<file path="config.mk">
export PLATFORM = asap7
export DESIGN_NAME = multicycle_controller_flat
export DESIGN_NICKNAME = d
export VERILOG_FILES = /design/src/rtl/multicycle_controller_pkg.sv /design/src/rtl/multicycle_controller_if.sv /design/src/rtl/multicycle_controller_mem_wait_timer.sv /design/src/rtl/multicycle_controller.sv /design/src/flat_wrapper.sv
export SDC_FILE = /design/constraint.sdc
export NUM_CORES = 1
export LEC_CHECK = 0
export ABC_AREA = 1
export ABC_CLOCK_PERIOD_IN_PS = 740
export BUFFER_PORTS_ARGS = -buffer_cell BUFx2_ASAP7_75t_R
export CAP_MARGIN = 30
export CORE_ASPECT_RATIO = 1.2
export CORE_UTILIZATION = 54
export CORNER = WC
export CTS_BUF_LIST = BUFx16f_ASAP7_75t_R
export DETAILED_ROUTE_END_ITERATION = 7
export HOLD_SLACK_MARGIN = 5.0
export PLACE_DENSITY = 0.83
export SYNTH_ARGS = -nofsm -noshare
export SYNTH_HDL_FRONTEND = slang
export SYNTH_SLANG_ARGS = --single-unit
</file>
<file path="constraint.sdc">
# times in ps, capacitances in fF
create_clock -name clk -period 740 [get_ports clk]
set_input_delay 74 -clock clk [delete_from_list [all_inputs] [get_ports clk]]
set_output_delay 74 -clock clk [all_outputs]
set_load 2 [all_outputs]
</file>
<file path="src/rtl/multicycle_controller_pkg.sv">
// Shared constants for the multi-cycle RISC-V control path: opcodes,
// ALU_Op encodings and the FSM state encoding used by the controller.
package riscv_ctrl_pkg;

   typedef logic [6:0] opcode_t;

   localparam opcode_t OP_R      = 7'b0110011;
   localparam opcode_t OP_I      = 7'b0010011;
   localparam opcode_t OP_LOAD   = 7'b0000011;
   localparam opcode_t OP_STORE  = 7'b0100011;
   localparam opcode_t OP_SYSTEM = 7'b1110011;

   localparam logic [1:0] ALUOP_I    = 2'b00;
   localparam logic [1:0] ALUOP_ADDR = 2'b01;
   localparam logic [1:0] ALUOP_R    = 2'b10;

   localparam logic [2:0] ST_IDLE   = 3'd0;
   localparam logic [2:0] ST_FETCH  = 3'd1;
   localparam logic [2:0] ST_DECODE = 3'd2;
   localparam logic [2:0] ST_EXEC   = 3'd3;
   localparam logic [2:0] ST_MEM    = 3'd4;
   localparam logic [2:0] ST_WB     = 3'd5;
   localparam logic [2:0] ST_HALT   = 3'd6;

   // True for the opcodes the datapath can execute (go on to EXEC)
   function automatic logic isExecOp(input opcode_t op);
      return (op == OP_R) || (op == OP_I) || (op == OP_LOAD) || (op == OP_STORE);
   endfunction

endpackage

</file>
<file path="src/rtl/multicycle_controller_if.sv">
// Handshake/control bundle between the multi-cycle controller and the
// rest of the core. The master side feeds memory status and the
// instruction word; the slave side (the controller) drives the strobes.
interface multicycle_controller_if;
   logic        start;
   logic [31:0] instr;
   logic        imem_ready;
   logic        dmem_ready;
   logic        imem_req;
   logic        dmem_req;
   logic        dmem_we;
   logic        ir_we;
   logic        pc_we;
   logic        reg_we;
   logic        alu_src_imm;
   logic        mem_to_reg;
   logic [1:0]  alu_op;
   logic [2:0]  funct3;
   logic [6:0]  funct7;
   logic        busy;
   logic        illegal;
   logic        timeout;
   logic [2:0]  state_dbg;

   modport master (
      output start, instr, imem_ready, dmem_ready,
      input  imem_req, dmem_req, dmem_we, ir_we, pc_we, reg_we, alu_src_imm,
             mem_to_reg, alu_op, funct3, funct7, busy, illegal, timeout, state_dbg
   );

   modport slave (
      input  start, instr, imem_ready, dmem_ready,
      output imem_req, dmem_req, dmem_we, ir_we, pc_we, reg_we, alu_src_imm,
             mem_to_reg, alu_op, funct3, funct7, busy, illegal, timeout, state_dbg
   );
endinterface

</file>
<file path="src/rtl/multicycle_controller_mem_wait_timer.sv">
// Counts consecutive cycles spent waiting on a memory ready and flags the
// cycle on which the WAIT_LIMIT-th wait cycle would pass without ready.
module mem_wait_timer #(
   parameter int WAIT_LIMIT = 15
) (
   input  logic clk,
   input  logic rst_n,
   input  logic clear,
   input  logic count_en,
   output logic expired
);

   localparam int CW = $clog2(WAIT_LIMIT + 1);
   localparam logic [CW-1:0] LAST = CW'(WAIT_LIMIT - 1);

   logic [CW-1:0] r_count;

   // Wait counter: holds the number of earlier not-ready cycles in this wait
   always_ff @(posedge clk or negedge rst_n) begin
      if (!rst_n) begin
         r_count <= '0;
      end else if (clear) begin
         r_count <= '0;
      end else if (count_en && (r_count != LAST)) begin
         r_count <= r_count + CW'(1);
      end
   end

   assign expired = count_en && (r_count == LAST);

endmodule

</file>
<file path="src/rtl/multicycle_controller.sv">
// Multi-cycle main control FSM: sequences fetch, decode, execute, memory
// and writeback, drives datapath strobes and the ALU_Op/funct fields.
module multicycle_controller
   import riscv_ctrl_pkg::*;
#(
   parameter int WAIT_LIMIT = 15
) (
   input logic                   clk,
   input logic                   rst_n,
   multicycle_controller_if.slave bus
);

   logic [2:0] r_state;
   logic [2:0] w_nextState;
   opcode_t    r_opcode;
   logic [2:0] r_funct3;
   logic [6:0] r_funct7;
   logic       r_illegal;
   logic       r_timeout;

   logic       w_setIllegal;
   logic       w_setTimeout;
   logic       w_waitCount;
   logic       w_expired;
   logic       w_isLoad;
   logic       w_isStore;

   logic       w_imemReq;
   logic       w_dmemReq;
   logic       w_dmemWe;
   logic       w_irWe;
   logic       w_pcWe;
   logic       w_regWe;
   logic       w_memToReg;
   logic       w_busy;
   logic [1:0] w_aluOp;
   logic       w_aluSrcImm;

   assign w_isLoad  = (r_opcode == OP_LOAD);
   assign w_isStore = (r_opcode == OP_STORE);

   // Any cycle in FETCH/MEM without ready counts; every other cycle clears,
   // so each new wait state starts counting from zero.
   assign w_waitCount = ((r_state == ST_FETCH) && !bus.imem_ready) ||
                        ((r_state == ST_MEM)   && !bus.dmem_ready);

   mem_wait_timer #(
      .WAIT_LIMIT(WAIT_LIMIT)
   ) u_waitTimer (
      .clk      (clk),
      .rst_n    (rst_n),
      .clear    (!w_waitCount),
      .count_en (w_waitCount),
      .expired  (w_expired)
   );

   // Next-state selection plus the sticky-flag set requests
   always_comb begin
      w_nextState  = r_state;
      w_setIllegal = 1'b0;
      w_setTimeout = 1'b0;
      case (r_state)
         ST_IDLE: begin
            if (bus.start) w_nextState = ST_FETCH;
         end
         ST_FETCH: begin
            if (bus.imem_ready) begin
               w_nextState = ST_DECODE;
            end else if (w_expired) begin
               w_nextState  = ST_HALT;
               w_setTimeout = 1'b1;
            end
         end
         ST_DECODE: begin
            if (isExecOp(r_opcode)) begin
               w_nextState = ST_EXEC;
            end else if (r_opcode == OP_SYSTEM) begin
               w_nextState = ST_HALT;
            end else begin
               w_nextState  = ST_FETCH;
               w_setIllegal = 1'b1;
            end
         end
         ST_EXEC: begin
            w_nextState = (w_isLoad || w_isStore) ? ST_MEM : ST_WB;
         end
         ST_MEM: begin
            if (bus.dmem_ready) begin
               w_nextState = w_isStore ? ST_FETCH : ST_WB;
            end else if (w_expired) begin
               w_nextState  = ST_HALT;
               w_setTimeout = 1'b1;
            end
         end
         ST_WB:   w_nextState = ST_FETCH;
         ST_HALT: w_nextState = ST_HALT;
         default: w_nextState = ST_IDLE;
      endcase
   end

   // State register; a reset anywhere aborts the current instruction
   always_ff @(posedge clk or negedge rst_n) begin
      if (!rst_n) r_state <= ST_IDLE;
      else        r_state <= w_nextState;
   end

   // Instruction fields captured on the IR load strobe, held until the next one
   always_ff @(posedge clk or negedge rst_n) begin
      if (!rst_n) begin
         r_opcode <= '0;
         r_funct3 <= '0;
         r_funct7 <= '0;
      end else if (w_irWe) begin
         r_opcode <= bus.instr[6:0];
         r_funct3 <= bus.instr[14:12];
         r_funct7 <= bus.instr[31:25];
      end
   end

   // Sticky error flags, only cleared by reset
   always_ff @(posedge clk or negedge rst_n) begin
      if (!rst_n) begin
         r_illegal <= 1'b0;
         r_timeout <= 1'b0;
      end else begin
         if (w_setIllegal) r_illegal <= 1'b1;
         if (w_setTimeout) r_timeout <= 1'b1;
      end
   end

   // Per-state datapath strobes; pc_we fires once on the instruction's last cycle
   always_comb begin
      w_imemReq  = 1'b0;
      w_dmemReq  = 1'b0;
      w_dmemWe   = 1'b0;
      w_irWe     = 1'b0;
      w_pcWe     = 1'b0;
      w_regWe    = 1'b0;
      w_memToReg = 1'b0;
      w_busy     = 1'b1;
      case (r_state)
         ST_IDLE: w_busy = 1'b0;
         ST_FETCH: begin
            w_imemReq = 1'b1;
            w_irWe    = bus.imem_ready;
         end
         ST_DECODE: begin
            w_pcWe = !isExecOp(r_opcode) && (r_opcode != OP_SYSTEM);
         end
         ST_EXEC: ;
         ST_MEM: begin
            w_dmemReq = 1'b1;
            w_dmemWe  = w_isStore;
            w_pcWe    = w_isStore && bus.dmem_ready;
         end
         ST_WB: begin
            w_regWe    = 1'b1;
            w_memToReg = w_isLoad;
            w_pcWe     = 1'b1;
         end
         ST_HALT: w_busy = 1'b0;
         default: ;
      endcase
   end

   // ALU control derived from the latched opcode while an instruction is in flight
   always_comb begin
      w_aluOp     = ALUOP_ADDR;
      w_aluSrcImm = 1'b0;
      if ((r_state == ST_DECODE) || (r_state == ST_EXEC) ||
          (r_state == ST_MEM) || (r_state == ST_WB)) begin
         case (r_opcode)
            OP_R: w_aluOp = ALUOP_R;
            OP_I: begin
               w_aluOp     = ALUOP_I;
               w_aluSrcImm = 1'b1;
            end
            OP_LOAD, OP_STORE: w_aluSrcImm = 1'b1;
            default: ;
         endcase
      end
   end

   assign bus.imem_req    = w_imemReq;
   assign bus.dmem_req    = w_dmemReq;
   assign bus.dmem_we     = w_dmemWe;
   assign bus.ir_we       = w_irWe;
   assign bus.pc_we       = w_pcWe;
   assign bus.reg_we      = w_regWe;
   assign bus.alu_src_imm = w_aluSrcImm;
   assign bus.mem_to_reg  = w_memToReg;
   assign bus.alu_op      = w_aluOp;
   assign bus.funct3      = r_funct3;
   assign bus.funct7      = r_funct7;
   assign bus.busy        = w_busy;
   assign bus.illegal     = r_illegal;
   assign bus.timeout     = r_timeout;
   assign bus.state_dbg   = r_state;

endmodule
</file>
<file path="src/flat_wrapper.sv">
// flat-port wrapper written by rule: the top's interface ports become plain ports
module multicycle_controller_flat import riscv_ctrl_pkg::*;
#(
   parameter int WAIT_LIMIT = 15
)
  (clk, rst_n, bus_start, bus_instr, bus_imem_ready, bus_dmem_ready, bus_imem_req, bus_dmem_req, bus_dmem_we, bus_ir_we, bus_pc_we, bus_reg_we, bus_alu_src_imm, bus_mem_to_reg, bus_alu_op, bus_funct3, bus_funct7, bus_busy, bus_illegal, bus_timeout, bus_state_dbg);
  multicycle_controller_if bus_i ();
  input logic clk;
  input logic rst_n;
  input wire logic [$bits(bus_i.start)-1:0] bus_start;
  input wire logic [$bits(bus_i.instr)-1:0] bus_instr;
  input wire logic [$bits(bus_i.imem_ready)-1:0] bus_imem_ready;
  input wire logic [$bits(bus_i.dmem_ready)-1:0] bus_dmem_ready;
  output wire logic [$bits(bus_i.imem_req)-1:0] bus_imem_req;
  output wire logic [$bits(bus_i.dmem_req)-1:0] bus_dmem_req;
  output wire logic [$bits(bus_i.dmem_we)-1:0] bus_dmem_we;
  output wire logic [$bits(bus_i.ir_we)-1:0] bus_ir_we;
  output wire logic [$bits(bus_i.pc_we)-1:0] bus_pc_we;
  output wire logic [$bits(bus_i.reg_we)-1:0] bus_reg_we;
  output wire logic [$bits(bus_i.alu_src_imm)-1:0] bus_alu_src_imm;
  output wire logic [$bits(bus_i.mem_to_reg)-1:0] bus_mem_to_reg;
  output wire logic [$bits(bus_i.alu_op)-1:0] bus_alu_op;
  output wire logic [$bits(bus_i.funct3)-1:0] bus_funct3;
  output wire logic [$bits(bus_i.funct7)-1:0] bus_funct7;
  output wire logic [$bits(bus_i.busy)-1:0] bus_busy;
  output wire logic [$bits(bus_i.illegal)-1:0] bus_illegal;
  output wire logic [$bits(bus_i.timeout)-1:0] bus_timeout;
  output wire logic [$bits(bus_i.state_dbg)-1:0] bus_state_dbg;
  assign bus_i.start = bus_start;
  assign bus_i.instr = bus_instr;
  assign bus_i.imem_ready = bus_imem_ready;
  assign bus_i.dmem_ready = bus_dmem_ready;
  assign bus_imem_req = bus_i.imem_req;
  assign bus_dmem_req = bus_i.dmem_req;
  assign bus_dmem_we = bus_i.dmem_we;
  assign bus_ir_we = bus_i.ir_we;
  assign bus_pc_we = bus_i.pc_we;
  assign bus_reg_we = bus_i.reg_we;
  assign bus_alu_src_imm = bus_i.alu_src_imm;
  assign bus_mem_to_reg = bus_i.mem_to_reg;
  assign bus_alu_op = bus_i.alu_op;
  assign bus_funct3 = bus_i.funct3;
  assign bus_funct7 = bus_i.funct7;
  assign bus_busy = bus_i.busy;
  assign bus_illegal = bus_i.illegal;
  assign bus_timeout = bus_i.timeout;
  assign bus_state_dbg = bus_i.state_dbg;
  multicycle_controller #(.WAIT_LIMIT(WAIT_LIMIT)) u_core (.clk(clk), .rst_n(rst_n), .bus(bus_i));
endmodule
</file>
==> summary.md, run 1 <==
| Metric | Value |
|---|---|
| Status | finished, final reports clean |
| Post-cts sizing count | 0 |
| Vias/cell | 5.49 |
| WL M2 | 133 um |
| # IOs | 63 |
| DR vias | 1516 |
| Maximum vdd drop | 3.05 mV |
| Crit Path Max Fanout | 18 |
| HP Class | input pin to asynchronous set/reset pin |
| Setup Fix Bufs, Post-CTS | 0 |
| H-Tree Depth | 1 |
| Synth Register Bits | 26 |
| Fin crit share | 0.783 |
| Diode count | 0 |
| Crit-path leading delay family | simple AND/OR/NAND/NOR gates |
| Worst R2R Start | u_core.bus.state_dbg[2]$_DFFE_PN0P_ |
| Critical Path Max Stage Delay | 146 ps |
| Post-synth cell types | 27 |
| CTS sink cnt | 26 |
| Worst Path Required | 666 ps |
| Wire per inst | 1.37 um |
| Gr usage total | 0.0726 |
| Area grow syn2layout | 26.8% |
| Reg2reg setup slack | 256 ps |
| Routed wl M3 | 165 um |
| Hold buffers post-CTS | 0 |
| Vias in the first global route | 1541 |
| Root Buffer | BUFx16f |
| Grt total ovfl | 0 |
| Clk pin slew, worst setup/hold paths | 16 ps |
| Power Density | 6430 mW/mm^2 |
| Nets | 265 |
| Ys Warns | 1 |
| Leakage | 0.274 uW |
| Clock Tree Buf Depth | 2 |
| Setup_tns | 0 ps |
| RSZ-0062 raised after global routing | false |
| Port Buffers | 47 |
| Total CTS buffers | 3 |
| Endpoint class of the critical path | primary output |
| R2R depth | 5 |
| DR DRC count | 0 |
| Worst-Margin Slew | 211 ps |
| Clock skew | 2.24 ps |
| Largest net degree at the start of global routing | 27 |
| CP Cell Sequence | AND3x1, NAND2x2, INVx6, BUFx2 |
| Fmax | 1730 MHz |
| CP startpoint kind | register |
| Slew Limit Fails | 0 |
| Seq/Total Area, Yosys | 0.450 |
| # setup viols final | 0 |
| CP Class | register to primary output |
| First-pass GRT wire length | 642 um |
| Share of layout cells above drive strength 1 | 0.301 |
| RR Endpoint | u_core.r_opcode[4]$_DFFE_PN0P_ |
| Worst rel slew slack | 0.340 |
| First-pass DRT Iterations | 2 |
| Fillers | 229 |
| CORE AREA | 39.0 sq um |
| CTS tree | built |
| M4 WL | 49 um |
| Starting Density | 0.561 |
| # rows | 25 |
| Final WL | 377 um |
| Final Hold Fails | 0 |
| Worst-Skew Late Latency | 51 ps |
| Post-Syn Area | 21.9 sq um |
| Chip width | 7.81 um |
| Syn Inst Count | 161 |
| RD Place Congestion | 0.501 |
| WP depth | 4 |
| Worst Path Arrival | 505 ps |
| Full die area | 70.1 sq um |
| CP max stage cell | AND3x1 |
| WP buf/inv | 2 |
| Syn Area/Cell | 0.136 sq um |
| Max Cap Viol | 0 |
| Fin crit period | 579 ps |
| Drt initial violations | 32 |
| Die Y | 8.98 um |
| WHS | 54.2 ps |
| DP HPWL | 297 um |
| Remaining antenna violation count after routing | 0 |
worst max-delay path by stage:
stage                                                    from            end  slack [ps]
after floorplan                u_core.r_opcode[0]$_DFFE_PN0P_  bus_alu_op[1]         378
after global placement    u_core.bus.state_dbg[2]$_DFFE_PN0P_      bus_ir_we         217
after detailed placement  u_core.bus.state_dbg[0]$_DFFE_PN0P_      bus_ir_we         217
after CTS                 u_core.bus.state_dbg[0]$_DFFE_PN0P_      bus_ir_we         159
after global routing      u_core.bus.state_dbg[2]$_DFFE_PN0P_      bus_ir_we         140
final                     u_core.bus.state_dbg[2]$_DFFE_PN0P_      bus_ir_we         161
Yosys cell counts:
master       count  area, sq um
DFFASRHQNx1     26         9.86
AND3x1          22         1.92
INVx1           22        0.962
AO21x1          17         1.49
NAND2x1         14         1.22
NOR2x1          14         1.22
AOI21x1          5        0.583
OAI21x1          5        0.583
AND2x2           4        0.350
BUFx6f           4        0.583
AO21x2           3        0.306
BUFx2            3        0.219
XNOR2x2          3        0.481
BUFx3            2        0.175
INVx6            2        0.233
NAND3x1          2        0.321
NOR3x1           2        0.321
OR3x1            2        0.175
BUFx4            1        0.102
INVx2            1       0.0583
INVx5            1        0.102
NAND2x2          1        0.146
NOR2x2           1        0.146
OA21x2           1        0.102
OR2x2            1       0.0875
OR4x1            1        0.102
TIEHIx1          1       0.0437
metal layers:
layer  up-vias  part of all wire  GRT usage
M7           -                 0          0
M3          98              0.44      0.130
M1         611                 -          -
M2         785              0.35      0.148
M5           0             0.074     0.0476
M6           0                 0          0
M4          22              0.13     0.0354
placed cells by master (no fill, tap or decap):
cell type	instances
INVx1	22
AOI21x1	5
AO21x2	3
INVx6	2
OA21x2	1
BUFx2	47
OAI21x1	5
NAND3x1	2
NOR2x2	1
NOR2x1	14
BUFx16f	3
AND3x1	22
INVx5	1
OR4x1	1
AND2x2	4
NAND2x1	14
INVx2	1
AO21x1	17
DFFASRHQNx1	26
OR2x2	1
OR3x1	2
NAND2x2	1
XNOR2x2	3
NOR3x1	2
TIEHIx1	26
state kept, by name (all words and copies together) (netlist names):
register and count:
u_core.bus.timeout 1, u_core.bus.illegal 1, u_core.bus.funct3 3, u_core.r_opcode 7, u_core.bus.state_dbg 3, u_core.u_waitTimer.r_count 4, u_core.bus.funct7 7
area by class of cell:
| cell class | instances | area, sq um | area share |
|---|---|---|---|
| Sequential cell | 26 | 9.86 | 0.355 |
| Multi-Input combinational cell | 98 | 9.56 | 0.345 |
| Timing Repair Buffer | 47 | 3.43 | 0.123 |
| Tap cell | 50 | 1.46 | 0.0525 |
| Inverter | 26 | 1.36 | 0.0488 |
| Tie cell | 26 | 1.14 | 0.0410 |
| Clock buffer | 3 | 0.962 | 0.0347 |
through the flow:
step                utilization  area (sq um)  std cells  power [uW]  setup slack [ps]
global route              0.712          27.8        276         186               140
finish                    0.712          27.8        276         179               161
global placement          0.687          26.8        273         146               217
CTS                       0.712          27.8        276         179               159
floorplan                     -          23.0        186         133               378
detailed placement        0.687          26.8        273         147               217
cells by family (layout without fill, tap and decap cells):
family,after synthesis,count (layout),share of synthesized area
DFF,26,26,0.450
AOI/OAI and AO/OA,31,31,0.140
xor gates and xnor gates,3,3,0.0220
other,1,26,0.00200
and+or+nand+nor,64,64,0.275
buffers and inverters,36,76,0.111
power breakdown:
| part | leakage [uW] | internal (uW) | switching [uW] |
|---|---|---|---|
| combinational | 0.194 | 37.8 | 46.9 |
| sequential | 0.0591 | 49.4 | 11.6 |
| clock | 0.0212 | 22.0 | 10.6 |
(Power assumes the default switching activity.)
==> run 2: changes to the inputs <==
--- a/config.mk
+++ b/config.mk
@@ -6,16 +6,16 @@
 export NUM_CORES = 1
 export LEC_CHECK = 0
 export ABC_AREA = 1
-export ABC_CLOCK_PERIOD_IN_PS = 740
+export ABC_CLOCK_PERIOD_IN_PS = 520
 export BUFFER_PORTS_ARGS = -buffer_cell BUFx2_ASAP7_75t_R
 export CAP_MARGIN = 30
 export CORE_ASPECT_RATIO = 1.2
-export CORE_UTILIZATION = 54
+export CORE_UTILIZATION = 46
 export CORNER = WC
 export CTS_BUF_LIST = BUFx16f_ASAP7_75t_R
 export DETAILED_ROUTE_END_ITERATION = 7
 export HOLD_SLACK_MARGIN = 5.0
-export PLACE_DENSITY = 0.83
+export PLACE_DENSITY = 0.75
 export SYNTH_ARGS = -nofsm -noshare
 export SYNTH_HDL_FRONTEND = slang
 export SYNTH_SLANG_ARGS = --single-unit
==> constraint.sdc (replaced) <==
# times in ps, capacitances in fF
create_clock -name clk -period 520 [get_ports clk]
set_input_delay 52 -clock clk [delete_from_list [all_inputs] [get_ports clk]]
set_output_delay 52 -clock clk [all_outputs]
set_load 2 [all_outputs]
==> run 2 against run 1 <==
Net effect:
- total power up 44%
- non-clock buffer count rose by 2
- critical path type unchanged
- cell area increased by 1.2%
- combinational power up 44%
- sequential power is 42% higher
- via count is 1.6% higher
==> summary.md, run 2 (synthesis results as in run 1) <==
| Metric | Value |
|---|---|
| Worst-Skew Late Latency | 51 ps (about the same) |
| Fin crit share | 0.889 |
| Final instance area | 28.1 sq um (+1.2%) |
| Clock skew | 2.28 ps (+0.0431 ps) |
| CTS tree | built |
| Leakage | 0.277 uW (+1.2%) |
| Grt total ovfl | 0 (unchanged) |
| Worst R2R Start | u_core.bus.state_dbg[0]$_DFFE_PN0P_ |
| Critical Path Max Stage Delay | 134 ps (-12 ps) |
| Max Cap Viol | 0 (unchanged) |
| Largest net degree at the start of global routing | 27 (unchanged) |
| Starting Density | 0.480 (-0.0819) |
| Commonest non-fill, non-tap cells in the layout | 49 x BUFx2, 26 x DFFASRHQNx1, 26 x TIEHIx1 |
| Slew Limit Fails | 0 (unchanged) |
| Worst Path Required | 468 ps (-198 ps) |
| Remaining antenna violation count after routing | 0 (unchanged) |
| Root Buffer | BUFx16f |
| # setup viols final | 0 (unchanged) |
| Final Hold Fails | 0 (unchanged) |
| Final WL | 372 um (-1.3%) |
| First-pass DRT Iterations | 4 (+2) |
| CP dominant cell by count | INVx6 |
| First-pass GRT wire length | 623 um (-3.0%) |
| Switching power share of the total | 0.388 (+0.000590) |
| CP startpoint kind | register |
| Crit Path Max Fanout | 15 (-3) |
| Status | finished, final reports clean |
| Fillers | 249 (+8.7%) |
| WHS | 31.3 ps (-22.8 ps) |
| CTS sink cnt | 26 (unchanged) |
| Sequential cell area | 9.86 sq um (unchanged) |
| Power Density | 9150 mW/mm^2 (+42%) |
| Post-route insts no fill | 283 (+2.5%) |
| CP Class | register to primary output |
| Multi-input logic area | 9.56 sq um (unchanged) |
| Vias/cell | 5.44 (-0.93%) |
| Wire per inst | 1.31 um (-3.8%) |
| Diode count | 0 (unchanged) |
| R2R depth | 5 (unchanged) |
| Setup_tns | 0 ps (unchanged) |
| Routed wl M3 | 160 um (-3.0%) |
| Fmax | 2160 MHz |
| RD Place Congestion | 0.530 (+5.7%) |
| RR Endpoint | u_core.bus.funct7[4]$_DFFE_PN0P_ |
| # rows | 27 (+8.0%) |
| H-Tree Depth | 1 (unchanged) |
| Clk pin slew, worst setup/hold paths | 17 ps (about the same) |
| DP HPWL | 301 um (+1.1%) |
| CORE AREA | 45.7 sq um (+17%) |
| Clock Power Share | 0.188 (+0.005) |
| DR vias | 1540 (+1.6%) |
| Area grow syn2layout | 28.3% |
| Nets | 267 (+0.75%) |
| Pint | 157 uW (+44%) |
| HP Class | input pin to asynchronous set/reset pin |
| Worst rel slew slack | 0.465 (+0.125) |
| Chip width | 8.30 um (+6.2%) |
| Vias in the first global route | 1474 (-4.3%) |
| CP Cell Sequence | INVx6, AND3x1, NAND2x2, INVx6, BUFx2 |
| Post-cts sizing count | 0 (unchanged) |
| Placed Area | 27.1 sq um (+0.98%) |
| Fin crit period | 462 ps |
| Full die area | 79.3 sq um (+13%) |
| Worst-Margin Slew | 171 ps (-40.1 ps) |
| Die Y | 9.56 um (+6.5%) |
| Hold buffers post-CTS | 0 (unchanged) |
| Combinational Power Share | 0.475 (about the same) |
| Endpoint class of the critical path | primary output |
| Total CTS buffers | 3 (unchanged) |
| Drt initial violations | 39 (+22%) |
| WP buf/inv | 3 (+1) |
| Cells after DPL | 279 (+2.2%) |
| Commonest non-fill, non-tap cell in the layout | BUFx2 |
| WL M2 | 137 um (+3.0%) |
| DR DRC count | 0 (unchanged) |
| M4 WL | 58 um (+18%) |
| RSZ-0062 raised after global routing | false |
| Gr usage total | 0.0617 (-0.0109) |
| # IOs | 63 (unchanged) |
| Share of layout cells above drive strength 1 | 0.310 (+0.00916) |
| Crit-path leading delay family | flip-flops |
| Seq pwr share | 0.337 (-0.005) |
| CP max stage cell | DFFASRHQNx1 |
| Maximum vdd drop | 2.20 mV (-28%) |
| Net switching power | 99.8 uW (+44%) |
| Clock Tree Buf Depth | 2 (unchanged) |
| Reg2reg setup slack | 125 ps (-131 ps) |
| Worst Path Arrival | 410 ps (-95 ps) |
| Setup Fix Bufs, Post-CTS | 0 (unchanged) |
| Port Buffers | 47 (unchanged) |
==> run 2: metal layers <==
metal  GRT usage  share of wire
M4        0.0436           0.16
M7             0              0
M3         0.112           0.43
M6             0              0
M2         0.129           0.37
M5        0.0211          0.043
==> run 2: layout make-up <==
| cell class | instances | area share |
|---|---|---|
| inverters | 26 | 0.0483 |
| repair buffers | 49 | 0.127 |
| clock buffers | 3 | 0.0343 |
| multi-input cells | 98 | 0.340 |
| tie cells | 26 | 0.0405 |
| well taps | 54 | 0.0560 |
| flip-flops and latches | 26 | 0.351 |
| clock inverters | 1 | 0.00259 |
==> run 2: how the worst max path moves through the flow <==
stage                                              from  slack (ps)                              to  cells past startpoint
floorplan           u_core.bus.state_dbg[0]$_DFFE_PN0P_         159  u_core.r_opcode[5]$_DFFE_PN0P_                      6
global placement    u_core.bus.state_dbg[0]$_DFFE_PN0P_         119                       bus_ir_we                      5
detailed placement  u_core.bus.state_dbg[0]$_DFFE_PN0P_         118                       bus_ir_we                      5
CTS                 u_core.bus.state_dbg[0]$_DFFE_PN0P_          59                       bus_ir_we                      5
global route        u_core.bus.state_dbg[0]$_DFFE_PN0P_          44                       bus_ir_we                      5
finish              u_core.bus.state_dbg[0]$_DFFE_PN0P_          58                       bus_ir_we                      5
==> run 2: stage by stage <==
| step | power [uW] | utilization | worst slack [ps] |
|---|---|---|---|
| after floorplan | 189 | - | 159 |
| after global placement | 210 | 0.593 | 119 |
| after detailed placement | 210 | 0.593 | 118 |
| after CTS | 259 | 0.615 | 59.2 |
| after global routing | 268 | 0.615 | 43.7 |
| final | 257 | 0.615 | 57.8 |
==> run 2: worst register-to-register path, stage by stage, from the launching register on <==
cell and delay (ps):
DFFASRHQNx1 134, INVx6 31, AND3x1 68, BUFx2 62, AND3x1 46, AO21x1 25
==> run 2: power by group through the flow <==
stage / Clock (uW) / Sequential (uW) / Combinational (uW)
after global routing: 50.1 / 88.2 / 129
final: 48.3 / 86.7 / 122
after floorplan: 0 / 82.3 / 107
after global placement: 0 / 87.0 / 123
after CTS: 48.8 / 86.8 / 123
after detailed placement: 0 / 87.2 / 123
==> run 3: changes to the inputs <==
--- a/config.mk
+++ b/config.mk
@@ -12,7 +12,6 @@
 export CORE_ASPECT_RATIO = 1.2
 export CORE_UTILIZATION = 46
 export CORNER = WC
-export CTS_BUF_LIST = BUFx16f_ASAP7_75t_R
 export DETAILED_ROUTE_END_ITERATION = 7
 export HOLD_SLACK_MARGIN = 5.0
 export PLACE_DENSITY = 0.75
==> run 3 against run 2 <==
Net effect:
- die area did not move
- first-iteration DRC count fell by 28%
- critical endpoint unchanged
- sequential cell count did not move
==> summary.md, run 3 (synthesis results as in run 1) <==
| Metric | Value |
|---|---|
| Status | finished, final reports clean |
| Wire per inst | 1.28 um (-2.3%) |
| Endpoint class of the critical path | primary output |
| Fin crit period | 501 ps (+39.1 ps) |
| DR DRC count | 0 (unchanged) |
| Vias/cell | 5.42 (-0.33%) |
| Commonest non-fill, non-tap cells in the layout | 57 x BUFx2, 26 x DFFASRHQNx1, 26 x TIEHIx1 |
| Worst Path Required | 468 ps (about the same) |
| Root Buffer | BUFx2 |
| Fmax | 2000 MHz (-7.8%) |
| R2R depth | 4 (-1) |
| Clock Tree Buf Depth | 2 (unchanged) |
| CP startpoint kind | register |
| Crit path from | u_core.bus.state_dbg[0]$_DFFE_PN0P_ |
| HP Class | input pin to register |
| Total CTS buffers | 3 (unchanged) |
| Setup Fix Bufs, Post-CTS | 0 (unchanged) |
| Setup_tns | 0 ps (unchanged) |
| Area grow syn2layout | 26.6% |
| Worst rel slew slack | 0.472 (+0.00613) |
| Grt total ovfl | 0 (unchanged) |
| DP HPWL | 301 um (unchanged) |
| Gr usage total | 0.0612 (-0.000469) |
| Reg2reg setup slack | 116 ps (-9 ps) |
| Worst-Margin Slew | 169 ps (-1.96 ps) |
| Leakage | 0.264 uW (-4.9%) |
| CP max stage cell | DFFASRHQNx1 |
| Vias in the first global route | 1481 (+0.47%) |
| Clk pin slew, worst setup/hold paths | 70 ps (+53 ps) |
| Nets | 272 (+1.9%) |
| # IOs | 63 (unchanged) |
| CTS tree | built |
| Critical Path Max Stage Delay | 150 ps (+16 ps) |
| Crit Path Max Fanout | 15 (unchanged) |
| Share of layout cells above drive strength 1 | 0.325 (+0.0147) |
| Worst hold path depth | 3 |
| Post-route insts no fill | 288 (+1.8%) |
| CP Class | register to primary output |
| CP dominant cell by count | INVx6 |
| Starting Density | 0.480 (unchanged) |
| Max Cap Viol | 0 (unchanged) |
| Multi-input logic area | 9.56 sq um (unchanged) |
| CTS sink cnt | 26 (unchanged) |
| # setup viols final | 0 (unchanged) |
| Fillers | 255 (+2.4%) |
| Final Core Density | 0.607 (-0.00830) |
| Worst-Skew Late Latency | 75 ps (+24 ps) |
| Die Y | 9.56 um (unchanged) |
| RSZ-0062 raised after global routing | false |
| Slew Limit Fails | 0 (unchanged) |
| Worst Path Arrival | 449 ps (+39 ps) |
| Remaining antenna violation count after routing | 0 (unchanged) |
| First-pass DRT Iterations | 4 (unchanged) |
| Largest net degree at the start of global routing | 27 (unchanged) |
| Clock skew | 8.24 ps (+5.96 ps) |
| Final WL | 370 um (-0.54%) |
| RD Place Congestion | 0.530 (unchanged) |
| Port Buffers | 47 (unchanged) |
| Cells after DPL | 279 (unchanged) |
| Sequential cell area | 9.86 sq um (unchanged) |
| Diode count | 0 (unchanged) |
| CP Cell Sequence | INVx6, AND3x1, NAND2x2, INVx6, BUFx2 |
| Final Hold Fails | 0 (unchanged) |
| Drt initial violations | 28 (-28%) |
| H-Tree Depth | 1 (unchanged) |
| CORE AREA | 45.7 sq um (unchanged) |
| CP Capture Point | bus_ir_we |
| Full die area | 79.3 sq um (unchanged) |
| Power Density | 8220 mW/mm^2 (-10%) |
| # rows | 27 (unchanged) |
| DR vias | 1562 (+1.4%) |
| Worst R2R Start | u_core.bus.state_dbg[2]$_DFFE_PN0P_ |
| First-pass GRT wire length | 624 um (+0.16%) |
| RR Endpoint | u_core.bus.funct7[4]$_DFFE_PN0P_ |
| Commonest non-fill, non-tap cell in the layout | BUFx2 |
| Maximum vdd drop | 1.66 mV (-25%) |
| Chip width | 8.30 um (unchanged) |
| Fin crit share | 0.964 (+0.0751) |
| Post-cts sizing count | 0 (unchanged) |
==> run 3: cell count changes in the layout (fill, tap and decap cells not counted), sizes merged <==
cell  previous run  this run
BUF             52        57
==> run 3: worst min-delay path by stage <==
stage	startpoint	endpoint	slack, ps
after floorplan	rst_n	u_core.bus.funct3[0]$_DFFE_PN0P_	24
after global placement	u_core.bus.timeout$_DFFE_PN0P_	u_core.bus.timeout$_DFFE_PN0P_	83
after detailed placement	u_core.bus.timeout$_DFFE_PN0P_	u_core.bus.timeout$_DFFE_PN0P_	84
after CTS	bus_instr[13]	u_core.bus.funct3[1]$_DFFE_PN0P_	10
after global routing	bus_instr[30]	u_core.bus.funct7[5]$_DFFE_PN0P_	8
final	bus_instr[13]	u_core.bus.funct3[1]$_DFFE_PN0P_	11
==> run 3: per-stage QoR <==
stage               hold slack (ps)  power, uW  area, sq um  setup slack (ps)
floorplan                      23.8        189         23.0               159
global placement               83.4        210         27.1               119
CTS                            9.63        230         27.7              19.2
global route                   8.45        238         27.7             0.151
finish                         10.8        228         27.7              18.8
detailed placement             83.8        210         27.1               118
==> run 3: per-layer routing <==
| layer | global-route usage | wire length, um |
|---|---|---|
| M2 | 0.129 | 134 |
| M3 | 0.114 | 164 |
| M4 | 0.0420 | 58 |
| M5 | 0.0167 | 12 |
| M6 | 0 | 0 |
| M7 | 0 | 0 |
==> run 3: cell type report <==
cell class / count / share of cell area
clock buffers: 3 / 0.00789
inverters: 26 / 0.0489
clock inverters: 1 / 0.00263
multi-input cells: 98 / 0.345
repair buffers: 54 / 0.142
tie cells: 26 / 0.0410
well taps: 54 / 0.0568
flip-flops and latches: 26 / 0.356
==> run 3: power by group <==
| group | switching [uW] | internal (uW) |
|---|---|---|
| clock | 13.9 | 5.40 |
| combinational | 67.0 | 55.4 |
| sequential | 16.5 | 69.5 |
| total | 97.4 | 130 |
==> run 3: repair_timing <==
item	4_1_cts	5_1_grt
hold buffers	5	0
setup endpoints to repair	0	0
hold endpoints to repair	30	0
==> run 3: worst max-delay path, delay by kind of cell, from the launching register on <==
family / cells / cell delay (ps)
flip-flops: 1 / 150
AND/OR/NAND/NOR: 2 / 124
buffers and inverters: 3 / 95
